--- config.mk ---
export PLATFORM = ihp-sg13g2
export DESIGN_NAME = regfile_wb_arbiter
export DESIGN_NICKNAME = d
export VERILOG_FILES = /design/src/rtl/regfile_wb_arbiter_pkg.sv /design/src/rtl/regfile_wb_arbiter_fifo.sv /design/src/rtl/regfile_wb_arbiter.sv
export SDC_FILE = /design/constraint.sdc
export NUM_CORES = 1
export LEC_CHECK = 0
export ABC_CLOCK_PERIOD_IN_PS = 1800
export BUFFER_PORTS_ARGS = -buffer_cell sg13g2_buf_2
export CAP_MARGIN = 20
export CORE_MARGIN = 18
export CORE_UTILIZATION = 40
export CTS_CLUSTER_DIAMETER = 60
export DETAILED_ROUTE_END_ITERATION = 6
export SLEW_MARGIN = 20
export SYNTH_ARGS = -nofsm -noshare
export SYNTH_HDL_FRONTEND = slang
export SYNTH_SLANG_ARGS = --single-unit
--- constraint.sdc ---
create_clock -name clk -period 1.8 [get_ports clk]
set_input_delay 0.36 -clock clk [delete_from_list [all_inputs] [get_ports clk]]
set_output_delay 0.36 -clock clk [all_outputs]
set_load 0.005 [all_outputs]
--- src/rtl/regfile_wb_arbiter_pkg.sv ---
// Shared definitions for the register-file writeback arbiter.
//
// Purpose : default parameter values for the arbiter and its result FIFO,
//           the write-port source encoding, and a width helper.
// Ports   : none (package).
package regfile_wb_arbiter_pkg;

    localparam int RS_WIDTH       = 5;
    localparam int REG_DATA_WIDTH = 32;
    localparam int REG_SIZE       = 1 << RS_WIDTH;
    localparam int WB_QDEPTH      = 2;
    localparam int WB_STARVE_MAX  = 4;

    // Which source owns the register-file write port this cycle.
    typedef enum logic [1:0] {
        SRC_NONE = 2'd0,
        SRC_PIPE = 2'd1,
        SRC_FIFO = 2'd2
    } wb_src_e;

    // Bits needed to hold values 0..max_val, never less than one.
    function automatic int cnt_width(input int max_val);
        int w;
        w = $clog2(max_val + 1);
        return (w < 1) ? 1 : w;
    endfunction

endpackage

--- src/rtl/regfile_wb_arbiter_fifo.sv ---
// wb_fifo: synchronous FIFO of {rd, data} pairs for long-latency results.
//
// Ports:
//   clk, rst            clock, synchronous active-high reset (pointers/count only)
//   push, push_rd,
//   push_data           enqueue request and payload (caller guarantees !full)
//   pop                 dequeue the head (caller guarantees !empty)
//   full, empty         occupancy flags from the registered count
//   head_rd, head_data  oldest entry
module wb_fifo
    import regfile_wb_arbiter_pkg::*;
#(
    parameter int RS_WIDTH   = regfile_wb_arbiter_pkg::RS_WIDTH,
    parameter int DATA_WIDTH = REG_DATA_WIDTH,
    parameter int DEPTH      = WB_QDEPTH
) (
    input  logic                  clk,
    input  logic                  rst,
    input  logic                  push,
    input  logic [RS_WIDTH-1:0]   push_rd,
    input  logic [DATA_WIDTH-1:0] push_data,
    input  logic                  pop,
    output logic                  full,
    output logic                  empty,
    output logic [RS_WIDTH-1:0]   head_rd,
    output logic [DATA_WIDTH-1:0] head_data
);

    localparam int AW = $clog2(DEPTH);
    localparam logic [AW-1:0] PTR_ONE  = AW'(1);
    localparam logic [AW:0]   CNT_ONE  = (AW + 1)'(1);
    localparam logic [AW:0]   CNT_FULL = (AW + 1)'(DEPTH);

    logic [RS_WIDTH-1:0]   rd_mem   [DEPTH];
    logic [DATA_WIDTH-1:0] data_mem [DEPTH];
    logic [AW-1:0]         wr_ptr;
    logic [AW-1:0]         rd_ptr;
    logic [AW:0]           count;

    always_ff @(posedge clk) begin
        if (rst) begin
            wr_ptr <= '0;
            rd_ptr <= '0;
            count  <= '0;
        end else begin
            if (push) wr_ptr <= wr_ptr + PTR_ONE;
            if (pop)  rd_ptr <= rd_ptr + PTR_ONE;
            case ({push, pop})
                2'b10:   count <= count + CNT_ONE;
                2'b01:   count <= count - CNT_ONE;
                default: count <= count;
            endcase
        end
    end

    // Storage carries no reset; stale contents are unreachable once count is 0.
    always_ff @(posedge clk) begin
        if (push) begin
            rd_mem[wr_ptr]   <= push_rd;
            data_mem[wr_ptr] <= push_data;
        end
    end

    assign full      = (count == CNT_FULL);
    assign empty     = (count == '0);
    assign head_rd   = rd_mem[rd_ptr];
    assign head_data = data_mem[rd_ptr];

endmodule

--- src/rtl/regfile_wb_arbiter.sv ---
// regfile_wb_arbiter: shares the single register-file write port between the
// in-order pipeline writeback and a long-latency unit (LU). LU results are
// queued in wb_fifo and drained in cycles the pipeline does not write. A busy
// scoreboard flags registers with an outstanding LU write.
//
// Build option: define RISCV_WB_STARVE_EN to enable the starvation counter,
// which holds the pipeline for one cycle after STARVE_MAX consecutive blocked
// cycles so the FIFO head can write. Without it pipe_hold is tied 0 and the
// FIFO drains only in pipeline-idle cycles.
//
// Ports:
//   clk, rst                    clock, synchronous active-high reset
//   pipe_valid/pipe_rd/pipe_data pipeline writeback request
//   pipe_hold                   pipeline write not taken; re-present it
//   lu_valid/lu_rd/lu_data      LU result, accepted when lu_valid && lu_ready
//   lu_ready                    FIFO has room (registered occupancy)
//   issue_valid/issue_rd        LU operation issued; marks issue_rd busy
//   rs1/rs2, rs1_busy/rs2_busy  decode-stage sources and their pending status
//   rf_we/rf_rd/rf_wdata        register-file write port
module regfile_wb_arbiter
    import regfile_wb_arbiter_pkg::*;
#(
    parameter int RS_WIDTH   = regfile_wb_arbiter_pkg::RS_WIDTH,
    parameter int DATA_WIDTH = REG_DATA_WIDTH,
    parameter int QDEPTH     = WB_QDEPTH,
    parameter int STARVE_MAX = WB_STARVE_MAX
) (
    input  logic                  clk,
    input  logic                  rst,
    input  logic                  pipe_valid,
    input  logic [RS_WIDTH-1:0]   pipe_rd,
    input  logic [DATA_WIDTH-1:0] pipe_data,
    output logic                  pipe_hold,
    input  logic                  lu_valid,
    output logic                  lu_ready,
    input  logic [RS_WIDTH-1:0]   lu_rd,
    input  logic [DATA_WIDTH-1:0] lu_data,
    input  logic                  issue_valid,
    input  logic [RS_WIDTH-1:0]   issue_rd,
    input  logic [RS_WIDTH-1:0]   rs1,
    input  logic [RS_WIDTH-1:0]   rs2,
    output logic                  rs1_busy,
    output logic                  rs2_busy,
    output logic                  rf_we,
    output logic [RS_WIDTH-1:0]   rf_rd,
    output logic [DATA_WIDTH-1:0] rf_wdata
);

    localparam int NREGS = 1 << RS_WIDTH;

    logic                  fifo_full;
    logic                  fifo_empty;
    logic [RS_WIDTH-1:0]   head_rd;
    logic [DATA_WIDTH-1:0] head_data;
    logic                  push;
    logic                  pop;
    logic                  init_done;
    logic                  pipe_req;
    logic                  pipe_grant;
    wb_src_e               src;
    logic [NREGS-1:0]      busy;
    logic [NREGS-1:0]      busy_next;

    // Keeps lu_ready low for the first cycle after reset.
    always_ff @(posedge clk) begin
        if (rst) init_done <= 1'b0;
        else     init_done <= 1'b1;
    end

    // ---- LU accept ----
    assign lu_ready = init_done && !rst && !fifo_full;
    // Results for x0 are acknowledged but never stored.
    assign push     = lu_valid && lu_ready && (lu_rd != '0);

    wb_fifo #(
        .RS_WIDTH   (RS_WIDTH),
        .DATA_WIDTH (DATA_WIDTH),
        .DEPTH      (QDEPTH)
    ) u_fifo (
        .clk       (clk),
        .rst       (rst),
        .push      (push),
        .push_rd   (lu_rd),
        .push_data (lu_data),
        .pop       (pop),
        .full      (fifo_full),
        .empty     (fifo_empty),
        .head_rd   (head_rd),
        .head_data (head_data)
    );

    // ---- Starvation control ----
`ifdef RISCV_WB_STARVE_EN
    localparam int CW = cnt_width(STARVE_MAX);

    logic [CW-1:0] starve_cnt;

    // Counts consecutive cycles the pipeline won while the FIFO waited.
    always_ff @(posedge clk) begin
        if (rst || fifo_empty || pop) starve_cnt <= '0;
        else if (pipe_grant)          starve_cnt <= starve_cnt + CW'(1);
    end

    assign pipe_hold = !rst && !fifo_empty && (starve_cnt == CW'(STARVE_MAX));
`else
    assign pipe_hold = 1'b0;
`endif

    // ---- Write-port arbitration ----
    // A pipeline write to x0 is not a request, so it never blocks the FIFO.
    assign pipe_req   = !rst && pipe_valid && (pipe_rd != '0);
    assign pipe_grant = pipe_req && !pipe_hold;

    always_comb begin
        src = SRC_NONE;
        if (pipe_grant)                src = SRC_PIPE;
        else if (!rst && !fifo_empty)  src = SRC_FIFO;
    end

    assign pop = (src == SRC_FIFO);

    always_comb begin
        rf_we    = 1'b0;
        rf_rd    = '0;
        rf_wdata = '0;
        case (src)
            SRC_PIPE: begin
                rf_we    = 1'b1;
                rf_rd    = pipe_rd;
                rf_wdata = pipe_data;
            end
            SRC_FIFO: begin
                rf_we    = 1'b1;
                rf_rd    = head_rd;
                rf_wdata = head_data;
            end
            default: ;
        endcase
    end

    // ---- Busy scoreboard ----
    // Set is applied after clear so a same-index issue in the pop cycle wins.
    always_comb begin
        busy_next = busy;
        if (pop)                             busy_next[head_rd]  = 1'b0;
        if (issue_valid && issue_rd != '0)   busy_next[issue_rd] = 1'b1;
    end

    always_ff @(posedge clk) begin
        if (rst) busy <= '0;
        else     busy <= busy_next;
    end

    assign rs1_busy = !rst && (rs1 != '0) && busy[rs1];
    assign rs2_busy = !rst && (rs2 != '0) && busy[rs2];

endmodule
### Yosys cells after proc, flatten, opt, wreduce, memory -nomap -nowiden

Memories as Yosys holds them, arrays and structs flattened. A register that Yosys moved wholly into a read port is not among the register bits.
Cells that the tools add are included.

* flip-flop bits (word level): 37
* bits in writable memories: 74
* output and inout bits: 42
* logic and storage cells: 73
* memories kept: 2

* add/subtract/negate cells: 4
* magnitude comparators: 6
* eq/ne operators: 5
* muxes and demuxes: 23
* bitwise logic cells: 3
* reductions and logical operators: 25

Memory list
* u_fifo.data_mem: depth 2, width 32, read ports 1, clocked after memory_dff 1, wr ports 1, RTL line regfile_wb_arbiter_fifo.sv:35 `logic [DATA_WIDTH-1:0] data_mem [DEPTH];`
* u_fifo.rd_mem: depth 2, width 5, read ports 1, clocked after memory_dff 1, wr ports 1, RTL line regfile_wb_arbiter_fifo.sv:34 `logic [RS_WIDTH-1:0] rd_mem [DEPTH];`

Operators by type and width (count)
* 2-to-1 mux 32 bit: 2
* one-hot mux 32 bit (2 select lines): 1
* bitwise AND 32 bit: 1
* inverter 32 bit: 1
* OR 32 bit: 1
* nonzero test 5 bit: 5
* less-than comparator 5 x 6 -> 1 bit (second input constant): 4
* logical AND 1 bit: 14
* 2-to-1 mux 1 bit: 12
* binary-select mux 1 bit (select 5 bit): 2
* demux 1 bit (select 5 bit): 2
* greater-or-equal comparator 5 x 1 -> 1 bit (second input constant): 2
* one-hot mux 5 bit (2 select lines): 1
* == test 2 bit (second input constant): 3
* == test 2 x 1 -> 1 bit (second input constant): 2
* 2-to-1 mux 2 bit: 2
* one-hot mux 2 bit (2 select lines): 1
* logical NOT 1 bit: 3
* adder 1 bit (second input constant): 2
* adder 2 x 1 -> 2 bit (second input constant): 1
* logical NOT 2 bit: 1
* nonzero test 2 bit: 1
* OR reduction 2 bit: 1
* subtractor 2 x 1 -> 2 bit (second input constant): 1

### Longest topological paths before layout

Gate-level depths: netlist (run 1).

* depth in word-level cells: 9
* mapped depth: 9

### By module

Synthesis (run 1) repeated with hierarchy kept, for this count alone.

* cells, all modules: 553
* area total of the unflattened synthesis: 11344.0 µm²

By module, submodules not included
* wb_fifo: times used 1, cells an instance 222, area each 6508.2 µm²
* regfile_wb_arbiter: times used 1, cells an instance 331, area each 4835.8 µm²

### Worst setup path after synthesis (run 1)

No wires, ideal clock.

* kind: input -> output
* start: input pipe_rd[3]
* end: output rf_wdata[0]
* data arrival time: 1.123 ns
* data required time: 1.440 ns
* setup slack: 0.317 ns
* cell stages on the path: 8
* path through: nor4_2 > a21oi_1 > buf_4 > nor3_1 > buf_2 > buf_4 > a22oi_1 > inv_1

* word-level cells in the longest chain between the ends: 5
* elaborated cells on any way between the ends: 6

Ends and longest elaborated chain
* start: declaration: RTL line regfile_wb_arbiter.sv:31 `input logic [RS_WIDTH-1:0] pipe_rd,`
* nonzero test 5 bit *: RTL line regfile_wb_arbiter.sv:111 `assign pipe_req = !rst && pipe_valid && (pipe_rd != '0);`
* logical AND 1 bit *: RTL line regfile_wb_arbiter.sv:111
* 2-to-1 mux 2 bit *: RTL line regfile_wb_arbiter.sv:116 `if (pipe_grant) src = SRC_PIPE;`
* == test 2 bit / == test 2 x 1 -> 1 bit (equally long branches): RTL line regfile_wb_arbiter.sv:126 `case (src)`
* one-hot mux 32 bit (2 select lines) *: RTL line regfile_wb_arbiter.sv:126
* end: declaration: RTL line regfile_wb_arbiter.sv:46 `output logic [DATA_WIDTH-1:0] rf_wdata`

Every way passes the cells marked *; elsewhere a longest branch is shown, timed or not.

### Worst setup path in the final report (run 1)

* start: input pipe_rd[3]
* end: output rf_wdata[1]

The elaborated chain is that of the path after synthesis.

==> results.md, run 1 <==
- Status: finished, violations left
- Failing checks: fanout limit
- Worst r2r dst: u_fifo.data_mem[1][1]$_DFFE_PP_
- Cell area after synthesis: 11400 um2
- Synth Instances: 587
- Register area: 5490 um2
- Warnings, synthesis: 1
- Area of the multi-input gates: 4990 um2
- RD Place Congestion: 0.568
- Count leader, synth: dfrbpq_1
- CP Launch Type: input pin
- Clock Power Share: 0.295
- Worst skew pair latency: 0.30 ns
- Ports: 136
- Post-synth top area cell: dfrbpq_1
- Nets: 953
- Syn avg cell area: 19.4 um2
- Die footprint: 41900 um2
- Clk slew on worst S/H paths: 0.03 ns
- Hold Fails Final Rpt: 0
- Initial antenna violation count: 0
- # DRC: 0
- Pins over their fanout limit: 1
- CP Capture Type: output pin
- Wire length on Metal3: 10300 um
- Cell row count: 44
- Crit Path Max Fanout: 7
- Critical path arrival: 1.31 ns
- Switch share: 0.170
- Period minus WS final: 1.67 ns
- Design internal power: 5650 uW
- Worst Setup EP: rf_wdata[1]
- Worst rel slew slack: 0.833
- Leakage power: 0.948 uW
- Worst setup path start: pipe_rd[3]
- P_sw: 1160 uW
- Peak supply drop: 6.69 mV
- RR Startpoint: u_fifo.count[0]$_SDFFE_PP0P_
- Logic pwr share: 0.119
- Top layer in use: Metal5
- MaxCap Viol Count: 0
- Tapcells: 0
- Worst-path cell chain: buf_2, nor4_2, a21oi_1, nor3_1, buf_8, buf_1, a22oi_1, inv_1, buf_2
- Routed WL: 22800 um
- Initial core utilization: 0.407
- Slew Limit Fails: 0
- Clock sink count: 112
- Initial DRC Count: 197
- Largest net degree at the start of global routing: 17
- Synth top area cells: dfrbpq_1, mux2_1, mux4_1
- Cell Pwr Density: 485 nW/um2
- First-pass GRT wire length: 34600 um
- Num CTS Buffers: 17
- Wire length per cell: 26.6 um
- Post-synth cell types: 38
- Die Wd: 205 um
- Vias in the first global route: 5124
- Fill cells: 1607
- Slowest stage delay, CP: 0.17 ns
- R2R setup slack: 0.26 ns
- Worst slew pin tran: 0.419 ns
- Via count: 4825
- Critical path class: input pin to output pin
- Antenna cell count: 0
- Root buffer cell: buf_8
- Htree depth: 4
- Hold crit path type: input pin to register
- Area grow syn2layout: 23.3%
- Crit share post-route: 0.928
- Final HPWL DP: 18400 um
- R2R depth: 6
- Wire length on Metal2: 11900 um
- Synth Flop Type: dfrbpq_1
- GR Util All Layers: 0.0731
- Die height: 205 um
- Port Buffers: 134
- Post-CTS Hold Buffers: 0
- Slowest CP cell: nor3_1
- Share of cells above drive strength 1: 0.211
- CTS tree: built
- Synth top cells by count: dfrbpq_1, mux2_1, o21ai_1
- Grt total ovfl: 0
- RSZ-0062 raised after global routing: false
- CP required: 1.44 ns
- Synth top area share: 0.482
- Final Setup Violations: 0
- Fmax: 599 MHz
- Core ar.: 27900 um2
- Metal4 Wirelength: 618 um
- Seq/Total Area, Yosys: 0.482
- Number of synthesized register bits: 112
- Final TNS setup: 0 ns
- Antenna viol nets, final: 0
- Clock buffer depth: 2
- Sequential share of power: 0.585
- Via/cell ratio: 5.63
- TritonRoute pass-1 iters: 4
- Most frequent CP cell: buf_2
- Final Skew: 0.00320 ns
- Power, Total: 6810 uW
[per-stage QoR]
| step | util | std cells | hold WS (ns) | instance area (um2) | setup slack (ns) |
|---|---|---|---|---|---|
| 6_report | 0.502 | 857 | 0.237 | 14000 | 0.130 |
| 5_1_grt | 0.502 | 857 | 0.222 | 14000 | 0.0256 |
| 4_1_cts | 0.501 | 857 | 0.217 | 14000 | 0.0120 |
| 3_5_place_dp | 0.475 | 840 | 0.291 | 13300 | 0.0326 |
| 3_3_place_gp | 0.475 | 840 | 0.291 | 13300 | 0.0500 |
| 2_1_floorplan | - | 698 | 0.269 | 12200 | 0.317 |
[worst max-delay path, delay by kind of cell]
| kind | cells | cell delay (ns) |
|---|---|---|
| AOI/OAI and AO/OA | 2 | 0.19 |
| buffers and inverters | 5 | 0.44 |
| and+or+nand+nor | 2 | 0.33 |
[power groups by stage]
stage	registers [uW]	logic [uW]	clock network (uW)
floorplan	3960	598	0
global placement	4010	802	0
detailed placement	4020	805	0
CTS	3990	811	2060
global route	4020	892	2140
finish	3990	812	2010
[cell families after synthesis]
kind of cell           Yosys count  synth area share
XOR/XNOR                         1           0.00128
buffers and inverters           90            0.0784
other                            2           0.00128
flip-flops                     112             0.482
AO/OA/AOI/OAI                  133             0.115
multiplexers                   124             0.220
AND/OR/NAND/NOR                125             0.101
[repair_timing]
item	CTS	global route
setup endpoints to repair	0	28
setup buffers	0	0
resized for setup	0	6
[sequential cells by signal, indices dropped and copies added, names as in the netlist, named ones only]
| signal | flops |
|---|---|
| busy | 32 |
| init_done | 1 |
| u_fifo.count | 2 |
| u_fifo.data_mem | 64 |
| u_fifo.rd_mem | 10 |
| u_fifo.rd_ptr | 1 |
| u_fifo.wr_ptr | 1 |
[worst min path at each step]
stage | slack (ns) | end | startpoint | cells past startpoint
after floorplan | 0.27 | busy[0]$_SDFF_PP0_ | busy[0]$_SDFF_PP0_ | 2
after global placement | 0.29 | busy[0]$_SDFF_PP0_ | busy[0]$_SDFF_PP0_ | 2
after detailed placement | 0.29 | busy[0]$_SDFF_PP0_ | busy[0]$_SDFF_PP0_ | 2
after CTS | 0.22 | u_fifo.rd_mem[0][0]$_DFFE_PP_ | lu_rd[0] | 3
after global routing | 0.22 | u_fifo.data_mem[1][9]$_DFFE_PP_ | lu_data[9] | 2
final | 0.24 | u_fifo.rd_mem[0][0]$_DFFE_PP_ | lu_rd[0] | 3
[layout by cell type (no fill, tap or decap), drive strengths merged]
cell type	count
a21o	3
a21oi	37
a221oi	4
a22oi	41
and2	5
and3	4
and4	2
buf	204
dfrbpq	112
inv	45
mux2	111
mux4	13
nand2	23
nand2b	16
nand3	17
nand3b	3
nand4	3
nor2	14
nor2b	10
nor3	10
nor4	4
o21ai	48
or2	13
or3	1
tiehi	112
tielo	1
xnor2	1
[cell type report]
| class | count | share of cell area |
|---|---|---|
| multi-input cells | 383 | 0.356 |
| flip-flops and latches | 112 | 0.391 |
| inverters | 45 | 0.0178 |
| repair buffers | 187 | 0.124 |
| clock buffers | 17 | 0.0534 |
| tie cells | 113 | 0.0584 |
[layer usage]
metal | vias up | global-route usage
Metal2 | 2125 | 0.177
Metal5 | - | 0
Metal4 | 2 | 0.00160
Metal1 | 2625 | -
Metal3 | 73 | 0.120
(Power assumes the default switching activity.)
==> inputs of run 2 (changes only) <==
- ABC_CLOCK_PERIOD_IN_PS: 1800 -> 1500
- clock period: 1.8 -> 1.5 ns (I/O delays scaled with it)
==> run 2 against run 1 <==
Net effect:
- sequential share of layout area down 1.5 points
- highest routed layer is now Metal4
- die area unchanged
- largest cell class unchanged
- critical endpoint is now rf_rd[3]
- critical path depth down 1
- the flow still finishes with violations (fanout limit)
- hold slack worse by 0.063 ns
- global-route usage down 0.16 points
==> results.md, run 2 (synthesis results as in run 1) <==
- Wire length per cell: 25.5 um
- Crit share post-route: 0.983
- CP Capture Type: output pin
- Sequential share of power: 0.581
- DP Area: 13400 um2
- Clk slew on worst S/H paths: 0.03 ns
- Worst rel slew slack: 0.831
- Cell Pwr Density: 564 nW/um2
- Final Setup Violations: 0
- PnR worst setup slack: 0.0255 ns
- Initial antenna violation count: 0
- Ports: 136
- Peak supply drop: 6.04 mV
- Grt total ovfl: 0
- RSZ-0062 raised after global routing: true
- Root buffer cell: buf_8
- CP Launch Type: input pin
- Initial core utilization: 0.407
- Tapcells: 0
- Fmax: 678 MHz
- P_sw: 1390 uW
- Vias in the first global route: 5131
- Nets: 973
- Biggest register: u_fifo.data_mem
- Critical path arrival: 1.17 ns
- Via/cell ratio: 5.60
- Crit Path Max Fanout: 7
- Die footprint: 41900 um2
- Max FFs per register: 64
- Area grow syn2layout: 28.3%
- Via count: 4913
- CTS tree: built
- Switch share: 0.169
- Clock buffer depth: 2
- Setup WS pre-CTS: -0.0700 ns
- Power, Total: 8230 uW
- Hold Fails Final Rpt: 0
- First-pass GRT wire length: 34100 um
- Htree depth: 4
- Critical path class: input pin to output pin
- RD Place Congestion: 0.571
- TritonRoute pass-1 iters: 6
- Port Buffers: 134
- Die Wd: 205 um
- Worst-path cell chain: buf_16, nor4_2, a21oi_2, nor3_2, buf_8, o21ai_1, o21ai_1, buf_2
- # DRC: 0
- Register area: 5500 um2
- Cell row count: 44
- Most frequent cells in the layout: buf_2, tiehi, mux2_1, dfrbpq_1, o21ai_1
- Period minus WS final: 1.47 ns
- CP required: 1.20 ns
- Num CTS Buffers: 17
- Routed WL: 22400 um
- Largest net degree at the start of global routing: 17
- Antenna cell count: 0
- Die height: 205 um
- Status: finished, violations left
- Worst skew pair latency: 0.30 ns
- MaxCap Viol Count: 0
- Antenna viol nets, final: 0
- Pins over their fanout limit: 1
- Clock sink count: 112
- Failing checks: fanout limit
- Final HPWL DP: 17900 um
- Worst slew pin tran: 0.423 ns
- Largest registers: u_fifo.data_mem x64, busy x32, u_fifo.rd_mem x10
- Commonest non-fill, non-tap cell in the layout: buf_2
- Slowest CP cell: nor4_2
- Logic pwr share: 0.126
- Fill cells: 1551
- Slew Limit Fails: 0
- Hold crit path type: input pin to register
- Leakage power: 0.933 uW
- Initial DRC Count: 201
- Post-Layout Inst Area: 14600 um2
- Design internal power: 6830 uW
- Final Skew: 0.00417 ns
- Area of the multi-input gates: 5010 um2
- Clock Power Share: 0.293
- Slowest stage delay, CP: 0.17 ns
- Most frequent CP cell: o21ai_1
- Share of cells above drive strength 1: 0.236
- Core ar.: 27900 um2
- GR Util All Layers: 0.0715
## run 2: cell types whose count changed in the layout (fill, tap and decap cells not counted), moves of 2 or more
cell	previous run	this run
dfrbpq_1	111	107
buf_16	16	22
buf_8	5	16
buf_1	31	34
buf_4	7	5
buf_2	145	147
dfrbpq_2	1	5
## run 2: timing repair
| action | in CTS | in global routing |
|---|---|---|
| endpoints found under the setup margin | 37 | 37 |
| setup buffers | 1 | 4 |
| hold buffers | 0 | 0 |
| resized for setup | 24 | 24 |
| pin swaps | 4 | 22 |
## run 2: cell type report
cell class | count | area share
sequential | 112 | 0.376
multi-input combinational | 383 | 0.343
timing repair buffer | 207 | 0.156
tie | 113 | 0.0562
clock buffer | 17 | 0.0513
inverter | 45 | 0.0171
## run 2: worst paths after layout
check                                    start                          endpoint  slack (ns)  cells after the start
setup / recovery                    pipe_rd[3]                          rf_rd[3]        0.03                      8
hold / removal                        lu_rd[0]     u_fifo.rd_mem[0][0]$_DFFE_PP_        0.17                      3
setup reg to reg  u_fifo.count[0]$_SDFFE_PP0P_  u_fifo.data_mem[1][14]$_DFFE_PP_        0.12                      8
hold reg to reg     u_fifo.rd_ptr$_SDFFE_PP0P_        u_fifo.rd_ptr$_SDFFE_PP0P_        0.30                      1
## run 2: routing by layer
metal / global-route usage / vias up / wire, um
Metal1: - / 2670 / -
Metal4: 0 / 0 / 410
Metal5: 0 / - / 0
Metal3: 0.117 / 73 / 10100
Metal2: 0.175 / 2170 / 11800
## run 2: power by group through the flow
stage               sequential [uW]  combinational, uW  clock (uW)
global placement               4810                969           0
finish                         4780               1040        2410
global route                   4820               1130        2570
floorplan                      4760                718           0
CTS                            4790               1000        2460
detailed placement             4820                975           0
## run 2: worst max-delay path, delay by kind of cell
family / cells / cell delay [ns]
AND/OR/NAND/NOR: 2 / 0.27
AO/OA/AOI/OAI: 3 / 0.29
buffers and inverters: 3 / 0.30
## run 2: stage by stage
stage	TNS (ns)	hold slack [ns]	instances	utilization
after floorplan	0	0.269	698	-
after global placement	-0.304	0.288	855	0.481
after detailed placement	-1.58	0.292	855	0.481
after CTS	0	0.165	873	0.513
after global routing	-0.769	0.166	877	0.523
final	0	0.175	877	0.523
==> inputs of run 3 (changes only) <==
- ABC_AREA: default -> 1
==> run 3 against run 2 <==
Net effect:
- the flow still finishes with violations (fanout limit)
- total power rose by 28%
- fmax up 0.76%
- clock power hardly changed
- design area grew 5.7%
- synthesized cell count grew 42%
- largest cell class unchanged
- highest routed layer unchanged
==> results.md, run 3 <==
- Synth Instances: 836
- Nets: 1232
- Root buffer cell: buf_8
- Setup WS pre-CTS: -0.0596 ns
- Leakage power: 0.969 uW
- Worst slew pin tran: 0.408 ns
- Number of synthesized register bits: 112
- Ports: 136
- Hold crit path type: input pin to register
- Via count: 5985
- Commonest non-fill, non-tap cell in the layout: o21ai_1
- Failing checks: fanout limit
- Grt total ovfl: 0
- Crit share post-route: 0.976
- Syn avg cell area: 14.6 um2
- Power, Total: 10500 uW
- Seq/Total Area, Yosys: 0.450
- GRT Metal4 Usage: 0
- Cell area after synthesis: 12200 um2
- Clock Power Share: 0.231
- Design internal power: 7990 uW
- Synth top area cells: dfrbpq_1, o21ai_1, nand2_1
- Fill cells: 1765
- GR Util Metal2: 0.189
- Initial DRC Count: 237
- Wire length per cell: 22.4 um
- Synth Flop Type: dfrbpq_1
- Share of cells above drive strength 1: 0.259
- Port Buffers: 134
- Vias in the first global route: 6142
- CTS tree: built
- P_sw: 2510 uW
- Clk slew on worst S/H paths: 0.03 ns
- Period minus WS final: 1.46 ns
- Core ar.: 29600 um2
- Largest net degree at the start of global routing: 17
- Critical path arrival: 1.16 ns
- Worst rel slew slack: 0.837
- Area grow syn2layout: 26.6%
- Warnings, synthesis: 1
- Die height: 211 um
- Post-synth cell types: 31
- Synth top area share: 0.450
- Slew Limit Fails: 0
- Synth top cells by count: nand2_1, o21ai_1, dfrbpq_1
- Critical path class: input pin to output pin
- Peak supply drop: 19.6 mV
- Via/cell ratio: 5.27
- Max FFs per register: 64
- Num CTS Buffers: 17
- Clock buffer depth: 2
- CP required: 1.20 ns
- Sequential share of power: 0.512
- Register area: 5500 um2
- Biggest register: u_fifo.data_mem
- PnR worst setup slack: 0.0366 ns
- Antenna cell count: 0
- # DRC: 0
- Logic pwr share: 0.257
- Pins over their fanout limit: 1
- Status: finished, violations left
- Count leader, synth: nand2_1
- Final HPWL DP: 20600 um
- Initial antenna violation count: 0
- Post-CTS Hold Buffers: 0
- RD Place Congestion: 0.550
- Antenna viol nets, final: 0
- Metal3 GRT Util: 0.125
- CP Capture Type: output pin
- Area of the multi-input gates: 5330 um2
- Hold Fails Final Rpt: 0
- Post-synth top area cell: dfrbpq_1
- CP Launch Type: input pin
- Clock sink count: 112
- Busiest layer in global routing: Metal2
- RSZ-0062 raised after global routing: true
- Final Skew: 0.00457 ns
- GR Util All Layers: 0.0767
- Largest registers: u_fifo.data_mem x64, busy x32, u_fifo.rd_mem x10
- Most frequent cells in the layout: o21ai_1, nand2_1, buf_2, tiehi, dfrbpq_1
- Tapcells: 0
- Die Wd: 211 um
- Die footprint: 44400 um2
- First-pass GRT wire length: 39500 um
- Htree depth: 4
- Final TNS setup: 0 ns
- Crit Path Max Fanout: 6
- Final Setup Violations: 0
- Cell row count: 45
- Routed WL: 25500 um
- Switch share: 0.239
- TritonRoute pass-1 iters: 4
- Cell Pwr Density: 680 nW/um2
- Initial core utilization: 0.411
- MaxCap Viol Count: 0
- Fmax: 683 MHz
- Worst skew pair latency: 0.30 ns
## run 3: changes by cell type after synthesis, sizes merged, moves of 25 or more
cell	delta
inv	+62
o21ai	+111
a21oi	+25
a22oi	-41
mux2	-76
nand2	+192
## run 3: path summary, 6_finish.rpt
path	cells after the start	startpoint	slack, ns	to
max	9	pipe_rd[1]	0.04	rf_wdata[26]
min	2	rst	0.16	init_done$_DFF_P_
max reg2reg	11	u_fifo.count[0]$_SDFFE_PP0P_	0.17	u_fifo.data_mem[0][29]$_DFFE_PP_
min reg2reg	1	u_fifo.rd_ptr$_SDFFE_PP0P_	0.29	register
## run 3: routing by layer
layer	vias up	wire (um)
Metal5	-	0
Metal4	0	488
Metal3	62	11300
Metal2	2638	13700
Metal1	3285	-
## run 3: critical path: stages
cell and delay (ns):
buf_2 0.06, inv_1 0.08, nand3_1 0.15, a21oi_2 0.17, buf_8 0.14, buf_8 0.08, nand2_1 0.05, o21ai_1 0.05
buf_2 0.09
## run 3: through the flow
stage / cell area [um2] / instances / util / hold WS (ns)
floorplan: 13000 / 947 / - / 0.261
global placement: 14300 / 1112 / 0.483 / 0.270
detailed placement: 14300 / 1112 / 0.483 / 0.279
CTS: 15200 / 1133 / 0.512 / 0.143
global route: 15400 / 1136 / 0.521 / 0.133
finish: 15400 / 1136 / 0.521 / 0.159
## run 3: cell families after synthesis
family | Yosys count | share of synthesized area
compound gates | 221 | 0.165
xor+xnor | 3 | 0.00357
buf+inv | 157 | 0.121
flops | 112 | 0.450
mux | 35 | 0.0522
other cells | 2 | 0.00119
simple gates | 306 | 0.207
## run 3: final cells by class
| type | instances | area share |
|---|---|---|
| inverters | 107 | 0.0401 |
| repair buffers | 222 | 0.156 |
| clock buffers | 17 | 0.0485 |
| multi-input cells | 565 | 0.346 |
| flip-flops and latches | 112 | 0.357 |
| tie cells | 113 | 0.0531 |
## run 3: power by group through the flow
| stage | sequential (uW) | clock (uW) | combinational [uW] |
|---|---|---|---|
| global placement | 5400 | 0 | 2420 |
| detailed placement | 5430 | 0 | 2430 |
| CTS | 5390 | 2470 | 2550 |
| global route | 5430 | 2570 | 3020 |
| finish | 5380 | 2420 | 2700 |
| floorplan | 5350 | 0 | 1690 |
## run 3: repair_timing
item,CTS,global route
setup endpoints to repair,36,37
setup buffers,5,3
resized for setup,18,47
cloned,0,0
pin swaps,6,6
